--- config.mk ---
export PLATFORM = ihp-sg13g2
export DESIGN_NAME = load_store_unit_flat
export DESIGN_NICKNAME = d
export VERILOG_FILES = /design/src/rtl/load_store_unit_if.sv /design/src/rtl/load_store_unit.sv /design/src/flat_wrapper.sv
export SDC_FILE = /design/constraint.sdc
export NUM_CORES = 1
export LEC_CHECK = 0
export BUFFER_PORTS_ARGS = -buffer_cell sg13g2_buf_2
export CAP_MARGIN = 10
export CORE_ASPECT_RATIO = 1.4
export CORE_MARGIN = 25
export CORE_UTILIZATION = 40
export DETAILED_ROUTE_END_ITERATION = 8
export PLACE_DENSITY_LB_ADDON = 0.15
export SYNTH_ARGS = -nofsm -noshare
export SYNTH_HDL_FRONTEND = slang
export SYNTH_SLANG_ARGS = --single-unit
--- constraint.sdc ---
create_clock -name clock -period 1.55 [get_ports clock]
set_clock_uncertainty 0.2 [all_clocks]
set_input_delay 0.0775 -clock clock [delete_from_list [all_inputs] [get_ports clock]]
set_output_delay 0.0775 -clock clock [all_outputs]
set_load 0.05 [all_outputs]
--- src/rtl/load_store_unit_if.sv ---
// Request, response and Data_mem signals of the load/store unit.
// slave  : the load/store unit's view (takes requests, drives Data_mem).
// master : the surrounding environment's view (CPU execute stage plus Data_mem).
interface load_store_unit_if;
  logic        req_valid;
  logic        req_ready;
  logic        req_write;
  logic [1:0]  req_size;
  logic        req_unsigned;
  logic [31:0] req_addr;
  logic [31:0] req_wdata;
  logic        resp_valid;
  logic [31:0] resp_rdata;
  logic        resp_err;
  logic        mem_write;
  logic [31:0] mem_address;
  logic [31:0] mem_writeData;
  logic [31:0] mem_readData;

  modport slave (
    input  req_valid, req_write, req_size, req_unsigned, req_addr, req_wdata,
    input  mem_readData,
    output req_ready, resp_valid, resp_rdata, resp_err,
    output mem_write, mem_address, mem_writeData
  );

  modport master (
    output req_valid, req_write, req_size, req_unsigned, req_addr, req_wdata,
    output mem_readData,
    input  req_ready, resp_valid, resp_rdata, resp_err,
    input  mem_write, mem_address, mem_writeData
  );
endinterface

--- src/rtl/load_store_unit.sv ---
// Sub-word load/store engine between the execute stage and word-wide Data_mem.
// Byte/half/word requests become aligned word accesses; sub-word stores are
// read-modify-write; loads are sign- or zero-extended; misaligned requests
// finish with resp_err and no memory access.
// Ports:
//   clock  rising-edge clock
//   reset  synchronous, active-high
//   bus    load_store_unit_if.slave: req_* handshake in, resp_* out,
//          mem_* to/from Data_mem
module load_store_unit #(
  parameter int unsigned MEM_READ_LATENCY = 1
) (
  input  logic               clock,
  input  logic               reset,
  load_store_unit_if.slave   bus
);

  localparam int unsigned CNT_W = 2;
  localparam logic [1:0]  SZ_BYTE = 2'b00;
  localparam logic [1:0]  SZ_HALF = 2'b01;
  localparam logic [1:0]  SZ_WORD = 2'b10;

  typedef enum logic [1:0] {IDLE, READ, WRITE, RESP} state_t;

  typedef struct packed {
    logic        write;
    logic [1:0]  size;
    logic        uns;
    logic [31:0] addr;
    logic [31:0] wdata;
  } req_t;

  state_t           state_q, state_d;
  req_t             req_q, req_d, req_in;
  logic [31:0]      word_q, word_d;
  logic [CNT_W-1:0] cnt_q, cnt_d;

  logic        ready_q, ready_d;
  logic        resp_valid_q, resp_valid_d;
  logic [31:0] resp_rdata_q, resp_rdata_d;
  logic        resp_err_q, resp_err_d;
  logic        mem_write_q, mem_write_d;
  logic [31:0] mem_address_q, mem_address_d;
  logic [31:0] mem_wdata_q, mem_wdata_d;

  // Misalignment / reserved-size detection.
  function automatic logic is_mis(input logic [1:0] size, input logic [1:0] a);
    case (size)
      SZ_BYTE: is_mis = 1'b0;
      SZ_HALF: is_mis = a[0];
      SZ_WORD: is_mis = (a != 2'b00);
      default: is_mis = 1'b1;
    endcase
  endfunction

  // Select the addressed lane(s) of the captured word and extend.
  function automatic logic [31:0] extend(input req_t r, input logic [31:0] word);
    logic [7:0]  b;
    logic [15:0] h;
    b = word[{r.addr[1:0], 3'b000} +: 8];
    h = r.addr[1] ? word[31:16] : word[15:0];
    case (r.size)
      SZ_BYTE: extend = {{24{~r.uns & b[7]}}, b};
      SZ_HALF: extend = {{16{~r.uns & h[15]}}, h};
      default: extend = word;
    endcase
  endfunction

  // Replace only the addressed lane(s) of the captured word with store data.
  function automatic logic [31:0] merge(input req_t r, input logic [31:0] word);
    merge = word;
    case (r.size)
      SZ_BYTE: merge[{r.addr[1:0], 3'b000} +: 8]  = r.wdata[7:0];
      SZ_HALF: merge[{r.addr[1], 4'b0000} +: 16] = r.wdata[15:0];
      default: merge = r.wdata;
    endcase
  endfunction

  assign req_in = '{write: bus.req_write, size: bus.req_size, uns: bus.req_unsigned,
                    addr: bus.req_addr, wdata: bus.req_wdata};

  // Next state, latched fields and next output values.
  always_comb begin
    state_d = state_q;
    req_d   = req_q;
    word_d  = word_q;
    cnt_d   = cnt_q;

    case (state_q)
      IDLE: begin
        if (bus.req_valid && ready_q) begin
          req_d = req_in;
          if (is_mis(req_in.size, req_in.addr[1:0])) begin
            state_d = RESP;
          end else if (!req_in.write || (req_in.size != SZ_WORD)) begin
            state_d = READ;
            cnt_d   = CNT_W'(MEM_READ_LATENCY - 1);
          end else begin
            state_d = WRITE;
          end
        end
      end
      READ: begin
        if (cnt_q == '0) begin
          word_d  = bus.mem_readData;
          state_d = req_q.write ? WRITE : RESP;
        end else begin
          cnt_d = cnt_q - CNT_W'(1);
        end
      end
      WRITE:   state_d = RESP;
      default: state_d = IDLE;
    endcase

    ready_d       = (state_d == IDLE);
    mem_write_d   = (state_d == WRITE);
    mem_address_d = ((state_d == READ) || (state_d == WRITE)) ?
                    {req_d.addr[31:2], 2'b00} : 32'h0;
    mem_wdata_d   = (state_d == WRITE) ? merge(req_d, word_d) : 32'h0;
    resp_valid_d  = (state_d == RESP);
    resp_err_d    = (state_d == RESP) && is_mis(req_d.size, req_d.addr[1:0]);
    resp_rdata_d  = ((state_d == RESP) && !req_d.write && !is_mis(req_d.size, req_d.addr[1:0])) ?
                    extend(req_d, word_d) : 32'h0;
  end

  // State, latched request and registered outputs.
  always_ff @(posedge clock) begin
    if (reset) begin
      state_q       <= IDLE;
      req_q         <= '0;
      word_q        <= 32'h0;
      cnt_q         <= '0;
      ready_q       <= 1'b1;
      resp_valid_q  <= 1'b0;
      resp_rdata_q  <= 32'h0;
      resp_err_q    <= 1'b0;
      mem_write_q   <= 1'b0;
      mem_address_q <= 32'h0;
      mem_wdata_q   <= 32'h0;
    end else begin
      state_q       <= state_d;
      req_q         <= req_d;
      word_q        <= word_d;
      cnt_q         <= cnt_d;
      ready_q       <= ready_d;
      resp_valid_q  <= resp_valid_d;
      resp_rdata_q  <= resp_rdata_d;
      resp_err_q    <= resp_err_d;
      mem_write_q   <= mem_write_d;
      mem_address_q <= mem_address_d;
      mem_wdata_q   <= mem_wdata_d;
    end
  end

  assign bus.req_ready     = ready_q;
  assign bus.resp_valid    = resp_valid_q;
  assign bus.resp_rdata    = resp_rdata_q;
  assign bus.resp_err      = resp_err_q;
  assign bus.mem_write     = mem_write_q;
  assign bus.mem_address   = mem_address_q;
  assign bus.mem_writeData = mem_wdata_q;

endmodule

--- src/flat_wrapper.sv ---
// flat-port wrapper written by rule: the top's interface ports become plain ports
module load_store_unit_flat 
#(
  parameter int unsigned MEM_READ_LATENCY = 1
)
  (clock, reset, bus_req_valid, bus_req_write, bus_req_size, bus_req_unsigned, bus_req_addr, bus_req_wdata, bus_mem_readData, bus_req_ready, bus_resp_valid, bus_resp_rdata, bus_resp_err, bus_mem_write, bus_mem_address, bus_mem_writeData);
  load_store_unit_if bus_i ();
  input  logic clock;
  input  logic reset;
  input wire logic [$bits(bus_i.req_valid)-1:0] bus_req_valid;
  input wire logic [$bits(bus_i.req_write)-1:0] bus_req_write;
  input wire logic [$bits(bus_i.req_size)-1:0] bus_req_size;
  input wire logic [$bits(bus_i.req_unsigned)-1:0] bus_req_unsigned;
  input wire logic [$bits(bus_i.req_addr)-1:0] bus_req_addr;
  input wire logic [$bits(bus_i.req_wdata)-1:0] bus_req_wdata;
  input wire logic [$bits(bus_i.mem_readData)-1:0] bus_mem_readData;
  output wire logic [$bits(bus_i.req_ready)-1:0] bus_req_ready;
  output wire logic [$bits(bus_i.resp_valid)-1:0] bus_resp_valid;
  output wire logic [$bits(bus_i.resp_rdata)-1:0] bus_resp_rdata;
  output wire logic [$bits(bus_i.resp_err)-1:0] bus_resp_err;
  output wire logic [$bits(bus_i.mem_write)-1:0] bus_mem_write;
  output wire logic [$bits(bus_i.mem_address)-1:0] bus_mem_address;
  output wire logic [$bits(bus_i.mem_writeData)-1:0] bus_mem_writeData;
  assign bus_i.req_valid = bus_req_valid;
  assign bus_i.req_write = bus_req_write;
  assign bus_i.req_size = bus_req_size;
  assign bus_i.req_unsigned = bus_req_unsigned;
  assign bus_i.req_addr = bus_req_addr;
  assign bus_i.req_wdata = bus_req_wdata;
  assign bus_i.mem_readData = bus_mem_readData;
  assign bus_req_ready = bus_i.req_ready;
  assign bus_resp_valid = bus_i.resp_valid;
  assign bus_resp_rdata = bus_i.resp_rdata;
  assign bus_resp_err = bus_i.resp_err;
  assign bus_mem_write = bus_i.mem_write;
  assign bus_mem_address = bus_i.mem_address;
  assign bus_mem_writeData = bus_i.mem_writeData;
  load_store_unit #(.MEM_READ_LATENCY(MEM_READ_LATENCY)) u_core (.clock(clock), .reset(reset), .bus(bus_i));
endmodule
-- After elaboration in Yosys (flattened, before gate mapping)
Cells that the tools add are included.
- register bits after elaboration: 204
- input bits: 103
- word-level logic and storage cells: 89
- add/subtract/negate cells: 3
- equal/unequal tests: 14
- shifts and indexed selects: 5
- multiplexer cells: 24
- bitwise logic cells: 6
- reductions and logical operators: 21
- operators with widths (cell ; count):
    $mux W68 ; 2
    $pmux W32 S2 ; 2
    $bwmux W32 ; 2
    $mux W32 ; 2
    $shift A16 B7 Y32 const A ; 1
    $shift A8 B7 Y32 const A ; 1
    $shiftx A16 B7 Y32 ; 1
    $shiftx A32 B6 Y8 ; 1
    $shiftx A8 B7 Y32 ; 1
    $mux W16 ; 1
    $mux W2 ; 8
    $neg A5 Y7 ; 2
    $eq A2 B2 Y1 const B ; 5
    $logic_not A2 Y1 ; 5
    $eq A2 B1 Y1 const B ; 4
    $ne A2 B2 Y1 const B ; 3
    $pmux W1 S3 ; 2
    $pmux W2 S3 ; 1
    $reduce_bool A2 Y1 ; 3
    $reduce_or A2 Y1 ; 3
    $reduce_and A5 Y1 ; 1
    $logic_and A1 B1 Y1 ; 4
    $ne A2 B1 Y1 const B ; 2
    $not A1 Y1 ; 4
    6 further kinds ; 12

-- Depth between registers and ports, before layout
Gate-level depths: netlist of the first run.
- depth in word-level cells: 12
- depth in mapped cells: 11
- mapped depth without buffers: 6

-- Least setup slack after synthesis of the first run
Ideal clock, no wire load.
- path kind: register to register
- start point: reg u_core.ready_q (netlist: u_core.bus.req_ready)
- end point: reg u_core.resp_rdata_q[12] (netlist: u_core.bus.resp_rdata[12])
- setup time: 0.139 ns
- data arrival time: 1.428 ns
- setup slack: -0.217 ns
- stages on the path, launching flop included: 11
- buffers on the path: 4
- clock period less this slack: 1.767 ns
- cell sequence: dfrbpq_1 > and2_1 > buf_2 > nand3_1 > and2_1 > buf_8 > mux4_1 > nand3b_1 > buf_4 > buf_4 > a221oi_1
- word-level cells in the longest chain between the ends: 9
- RTL lines (item ; line ; RTL):
    start: declaration ; load_store_unit.sv:38 ; logic ready_q, ready_d;
    start signal: assignment ; load_store_unit.sv:145 ; ready_q <= ready_d;
    $logic_and A1 B1 Y1 * ; load_store_unit.sv:91 ; if (bus.req_valid && ready_q) begin
    branches (longest 8 deep; another with $mux W68) ; -- ;
    end signal: assignment ; load_store_unit.sv:147 ; resp_rdata_q <= resp_rdata_d;
    end: declaration ; load_store_unit.sv:40 ; logic [31:0] resp_rdata_q, resp_rdata_d;
Every way passes the cells marked *.
A chain may end at the register's enable or synchronous reset.

-- Worst setup path in the final report of the first run
- start point: reg u_core.state_q[0]
- end point: reg u_core.resp_rdata_q[14] (netlist: u_core.bus.resp_rdata[14])
- word-level cells in the longest chain between the ends: 8
- RTL lines (item ; line ; RTL):
    start: declaration ; load_store_unit.sv:33 ; state_t state_q, state_d;
    start signal: assignment ; load_store_unit.sv:141 ; state_q <= state_d;
    branches (longest 8 deep; another with $mux W32) ; -- ;
Several ways; the timed one is not identified.

==> results of run 1 <==
==> routing by layer <==
layer | GRT usage [%] | share of wire, % | vias up
Metal2 | 21.2 | 53 | 3481
Metal4 | 0.944 | 4.9 | 2
Metal5 | 0 | 0.021 | -
Metal3 | 12.9 | 42 | 183
Metal1 | - | - | 4243
==> cell usage in the layout (no fill, tap or decap), types with 16 or more instances in the layout <==
cell	netlist	layout
a21oi_1	29	20
a221oi_1	34	34
a22oi_1	62	62
and2_1	133	127
buf_1	38	167
buf_16	0	40
buf_2	22	236
buf_4	9	16
buf_8	5	51
dfrbpq_1	202	199
dlygate4sd3_1	0	91
mux2_1	107	89
mux2_2	0	18
nand2_1	24	21
nor2_1	49	29
nor2_2	1	21
nor3_2	2	16
tiehi	1	202
==> final cells by class <==
class                           instances  area (um^2)
Tie cell                              204         1480
Sequential cell                       202         9900
Timing Repair Buffer                  567         6660
Clock buffer                           34         1430
Multi-Input combinational cell        514         6200
Fill cell                            1972        15100
Inverter                                6         32.7
==> state kept, by name (all words and copies together) (netlist names) <==
name	cells
u_core.bus.mem_write	1
u_core.bus.resp_err	1
u_core.word_q	32
u_core.bus.req_ready	1
u_core.bus.resp_rdata	32
u_core.bus.resp_valid	1
u_core.state_q	2
u_core.bus.mem_address	30
u_core.cnt_q	2
u_core.req_q	68
u_core.bus.mem_writeData	32
==> through the flow <==
| step | TNS, ns | instances | hold WS [ns] |
|---|---|---|---|
| after global placement | -10.14 | 1359 | 0.0786 |
| after detailed placement | -14.60 | 1359 | 0.0779 |
| after floorplan | -3.41 | 1000 | 0.0174 |
| final | -9.68 | 1527 | 0.0179 |
| after global routing | -20.85 | 1527 | 0.00219 |
| after CTS | -7.94 | 1507 | 0.00698 |
==> worst min path at each step <==
stage | cells after the start | to | from | slack [ns]
final | 4 | u_core.word_q[15] | bus_mem_readData[15] | 0.02
after CTS | 4 | u_core.word_q[19] | bus_mem_readData[19] | 0.007
after global placement | 2 | u_core.req_q[33] | reset | 0.08
after global routing | 4 | u_core.word_q[30] | bus_mem_readData[30] | 0.002
after detailed placement | 2 | u_core.req_q[33] | reset | 0.08
after floorplan | 2 | u_core.req_q[15] | bus_req_wdata[15] | 0.02
==> cell families (layout without fill, tap and decap cells) <==
logic type      count (synthesis)  after routing  synth area share, %
mux                           108            108                 11.9
other cells                     2            204               0.0876
compound gates                145            145                 9.85
simple gates                  261            261                 13.9
flops                         202            202                 59.7
buf+inv                        80            607                 4.56
==> worst max-delay path: stages (launching register included) <==
cell      delay (ns)
dfrbpq_2        0.20
or2_2           0.18
o21ai_1         0.19
nand2_2         0.12
buf_8           0.11
mux4_1          0.11
nand3b_1        0.12
buf_8           0.13
a221oi_1        0.19
==> power by group through the flow <==
stage	Combinational (mW)	Clock, mW	Sequential, mW
after floorplan	3.54	0	9.22
after global placement	6.84	0	8.62
after detailed placement	6.86	0	8.64
after CTS	8.06	4.54	8.58
after global routing	9.03	4.72	8.62
final	8.45	4.49	8.58
==> timing repair <==
action                                  CTS  global route
setup buffers                            30            18
resized for setup                       114            39
pin swaps                                46            14
endpoints found under the setup margin  139           141
hold buffers                             89             2
endpoints found under the hold margin   158             2
gates cloned                              0             0
==> metrics.cfg, run 1 <==
[route]
vias=7909
wirelength_mm=42.5
first_iter_violations=441
wl_metal2_mm=22.5
viasPerCell=5.18
dr_wl_metal3_mm=17.8
wire_per_inst_um=27.8
drc=0
dr_wl_metal4_mm=2.10
postRouteAntennaNets=0
firstDrtPassIters=4

[clock_network]
cts_tree=done
clock-root-buffer=buf_8
cts_sinks=202
clkLatencyLatePin_ns=0.31
cts_made_buffers=31
htree_levels=2
cts.path.max_buffers=3
clkSlewWorstSetupHoldPaths_ns=0.03

[floorplan]
die_x_um=222
core_area_um2=40800
die_area_um2=64600
io_pins=203
start_util_pct=40.6
rows=63
tapCellCount=0
die_y_um=291

[critical_path]
reg2reg_from=u_core.state_q[0]
critPathKind=flip-flop to flip-flop
setup.worst_path.start=u_core.state_q[0]
cp_max_fo=8
required_ns=1.48
reg2reg_depth=8
worstPathArrival_ns=1.66
reg2reg_slack_ns=-0.18
r2r-end=u_core.bus.resp_rdata[14]
worst_setup_path_end_kind=flip-flop
critPathCapture=u_core.bus.resp_rdata[14]
start_kind=flip-flop

[synth]
ys_seq_area_share_pct=59.7
syn_area_per_cell_um2=20.8
syn_inst=798
synthTopCellsByCount=dfrbpq_1 (202), and2_1 (133), mux2_1 (107), a22oi_1 (62), nor2_1 (49)
synth.top_cell.area_share_pct=59.7
ys_warn_count=1
post-synth-top-area-cell=dfrbpq_1
synth_most_common_cell=dfrbpq_1
ys_types=31
ys_ff_latch=202
synthesis.area_um2=16600
ys.flop_type=dfrbpq_1
synthTopCellsByArea=dfrbpq_1 (60%), mux2_1 (12%), and2_1 (7.3%), a22oi_1 (4.1%), a221oi_1 (3.0%)

[outcome]
violations=setup timing
status=finished with violations

[final_layout]
antenna_cells=0
post-route-util_pct=63.0
drive_gt1_share_pct=28.0
area_growth_pct=55.0
fin_area_um2=25700
fin_nets=1629

[power]
p_leak_nw=1170
clock_power_share_pct=20.9
internal_power_mw=15.6
ir_worst_vdd_mv=28.4
pwr-share-seq_pct=39.9
swShare_pct=27.3
switchingPower_mw=5.88
p_total_mw=21.5
p_comb_share_pct=39.3
powerDensity_nw_per_um2=837

[global_routing]
antenna_found_initial=0
grt_util_all_layers_pct=8.56
grt_pass1_vias=8297
globalRouteOverflowTotal=0
grt_pass1_wl_mm=61.7
grt_max_degree=9

[hold_path]
min_path_type=input port to flip-flop

[timing]
finalSetupViolCount=107
drv_slew=0
fmax_ghz=0.578
slew_headroom_pct=91.7
grt_setup_unrepaired=true
min_period_ns=1.73
fin_crit_sh_pct=112
drv_fanout=0
finalHoldViolCount=0
tightest_slew_ns=0.207
layout_setup_ws_ns=-0.181

[place]
dp_hpwl_mm=33.0
dpl_cell_area_um2=21500
pre_cts_ws_ns=-0.246
io_buffers=200
gp_congestion=0.568

[flow_run]
max_cap_violations=0

No activity file was read; power rests on OpenSTA's default activity.
==> run 2, diff against run 1 <==
--- a/config.mk
+++ b/config.mk
@@ -11,6 +11,7 @@
 export CORE_MARGIN = 25
 export CORE_UTILIZATION = 40
 export DETAILED_ROUTE_END_ITERATION = 8
+export HOLD_SLACK_MARGIN = 0.12
 export PLACE_DENSITY_LB_ADDON = 0.15
 export SYNTH_ARGS = -nofsm -noshare
 export SYNTH_HDL_FRONTEND = slang
==> run 2 against run 1 <==
- largest power group unchanged
- wire length increased by 1.1%
- global-route usage increased by 0.066 points
- sequential cell count unchanged
- core utilization increased by 0.60 points
- non-clock buffer count increased by 14
- worst setup slack improved by 0.0079 ns
- the flow still finishes with violations (setup timing)
- combinational power increased by 1%
- maximum frequency increased by 0.46%
==> metrics.cfg, run 2 (same netlist as run 1, synthesis figures left out) <==
[route]
drc=0
wirelength_mm=42.9
wl_metal2_mm=23.0
first_iter_violations=438
wire_per_inst_um=27.9
dr_wl_metal3_mm=17.9
firstDrtPassIters=5
viasPerCell=5.22
postRouteAntennaNets=0
dr_wl_metal4_mm=2.00
vias=8050

[global_routing]
grt_util_all_layers_pct=8.62
grt_use_metal3_pct=12.9
antenna_found_initial=0
globalRouteOverflowTotal=0
grt_pass1_vias=8358
grt_pass1_wl_mm=62.2
use_metal4_pct=0.944
top_usage_layer=Metal2
grtUsagemetal2_pct=21.5
grt_max_degree=9

[floorplan]
rows=63
core_area_um2=40800
tapCellCount=0
io_pins=203
die_area_um2=64600
start_util_pct=40.6
die_y_um=291
die_x_um=222

[place]
gp_congestion=0.568
io_buffers=200
dp_hpwl_mm=33.0
pre_cts_ws_ns=-0.246

[timing]
grt_setup_unrepaired=true
slew_headroom_pct=90.9
min_period_ns=1.72
layout_setup_ws_ns=-0.173
fmax_ghz=0.580
tightest_slew_ns=0.229
drv_slew=0
whs_ns=0.0997
finalHoldViolCount=0
fin_crit_sh_pct=111
drv_fanout=0
finalSetupViolCount=103

[outcome]
violations=setup timing
status=finished with violations

[final_layout]
fin_nets=1643
post-route-util_pct=63.6
largest_reg_flops=68
area_growth_pct=56.5
multi_input_area_um2=6230
antenna_cells=0
most-common-layout-cells=buf_2 (236), tiehi (202), dfrbpq_1 (199)
largest_register=u_core.req_q
layout_commonest_cell=buf_2
drive_gt1_share_pct=28.3
fillers=1954
regArea_um2=9900

[power]
p_leak_nw=1160
p_total_mw=21.6
ir_worst_vdd_mv=27.4
powerDensity_nw_per_um2=832

[critical_path]
worstPathArrival_ns=1.68
start_kind=flip-flop
cp_max_fo=8
critPathKind=flip-flop to flip-flop
required_ns=1.50
worst_setup_path_end_kind=flip-flop

[flow_run]
max_cap_violations=0

[clock_network]
cts_made_buffers=31
clkSlewWorstSetupHoldPaths_ns=0.03
hold_buffers=103
cts_tree=done
clkLatencyLatePin_ns=0.31
clock-root-buffer=buf_8
cts_sinks=202
cts.path.max_buffers=3
htree_levels=2

[hold_path]
min_path_type=input port to flip-flop

## run 2: layer usage
layer	vias to the layer above	part of all wire [%]
Metal5	-	0.0023
Metal4	2	4.7
Metal3	194	42
Metal2	3586	54
Metal1	4268	-
## run 2: timing repair
action,4_1_cts,5_1_grt
gates resized for setup,114,51
pin swaps,46,34
endpoints found under the setup margin,139,147
endpoints found under the hold margin,199,2
setup buffers,30,23
## run 2: critical path, stage by stage (launching register included)
cell and delay, ns:
dfrbpq_2 0.20, or2_2 0.17, buf_4 0.09, or4_1 0.17, a22oi_1 0.19, and2_2 0.20
buf_8 0.10, a22oi_1 0.08, a221oi_1 0.17
## run 2: worst paths after layout
| check | startpoint | to | slack, ns | cells past startpoint |
|---|---|---|---|---|
| worst max-delay path | u_core.state_q[0] | u_core.bus.resp_rdata[1] | -0.17 | 8 |
| worst min-delay path | bus_req_valid | u_core.req_q[66] | 0.1 | 7 |
| worst max register to register | u_core.state_q[0] | u_core.bus.resp_rdata[1] | -0.17 | 8 |
| worst min register to register | u_core.word_q[23] | u_core.word_q[23] | 0.17 | 2 |
## run 2: layout make-up
class	instances	share of cell area (%)
multi-input cells	514	24.0
inverters	6	0.133
flip-flops and latches	202	38.2
repair buffers	581	26.5
tie cells	204	5.71
clock buffers	34	5.52
## run 2: where the power goes
group | internal, mW | switching [mW]
Sequential | 8.39 | 0.186
Combinational | 4.35 | 4.19
Clock | 2.94 | 1.54
Total | 15.7 | 5.92
## run 2: through the flow
step	cells	TNS (ns)	instance area [um^2]
finish	1541	-9.02	25900
detailed placement	1359	-14.60	21500
CTS	1521	-7.94	25500
floorplan	1000	-3.41	18100
global route	1541	-20.68	25900
global placement	1359	-10.14	21500
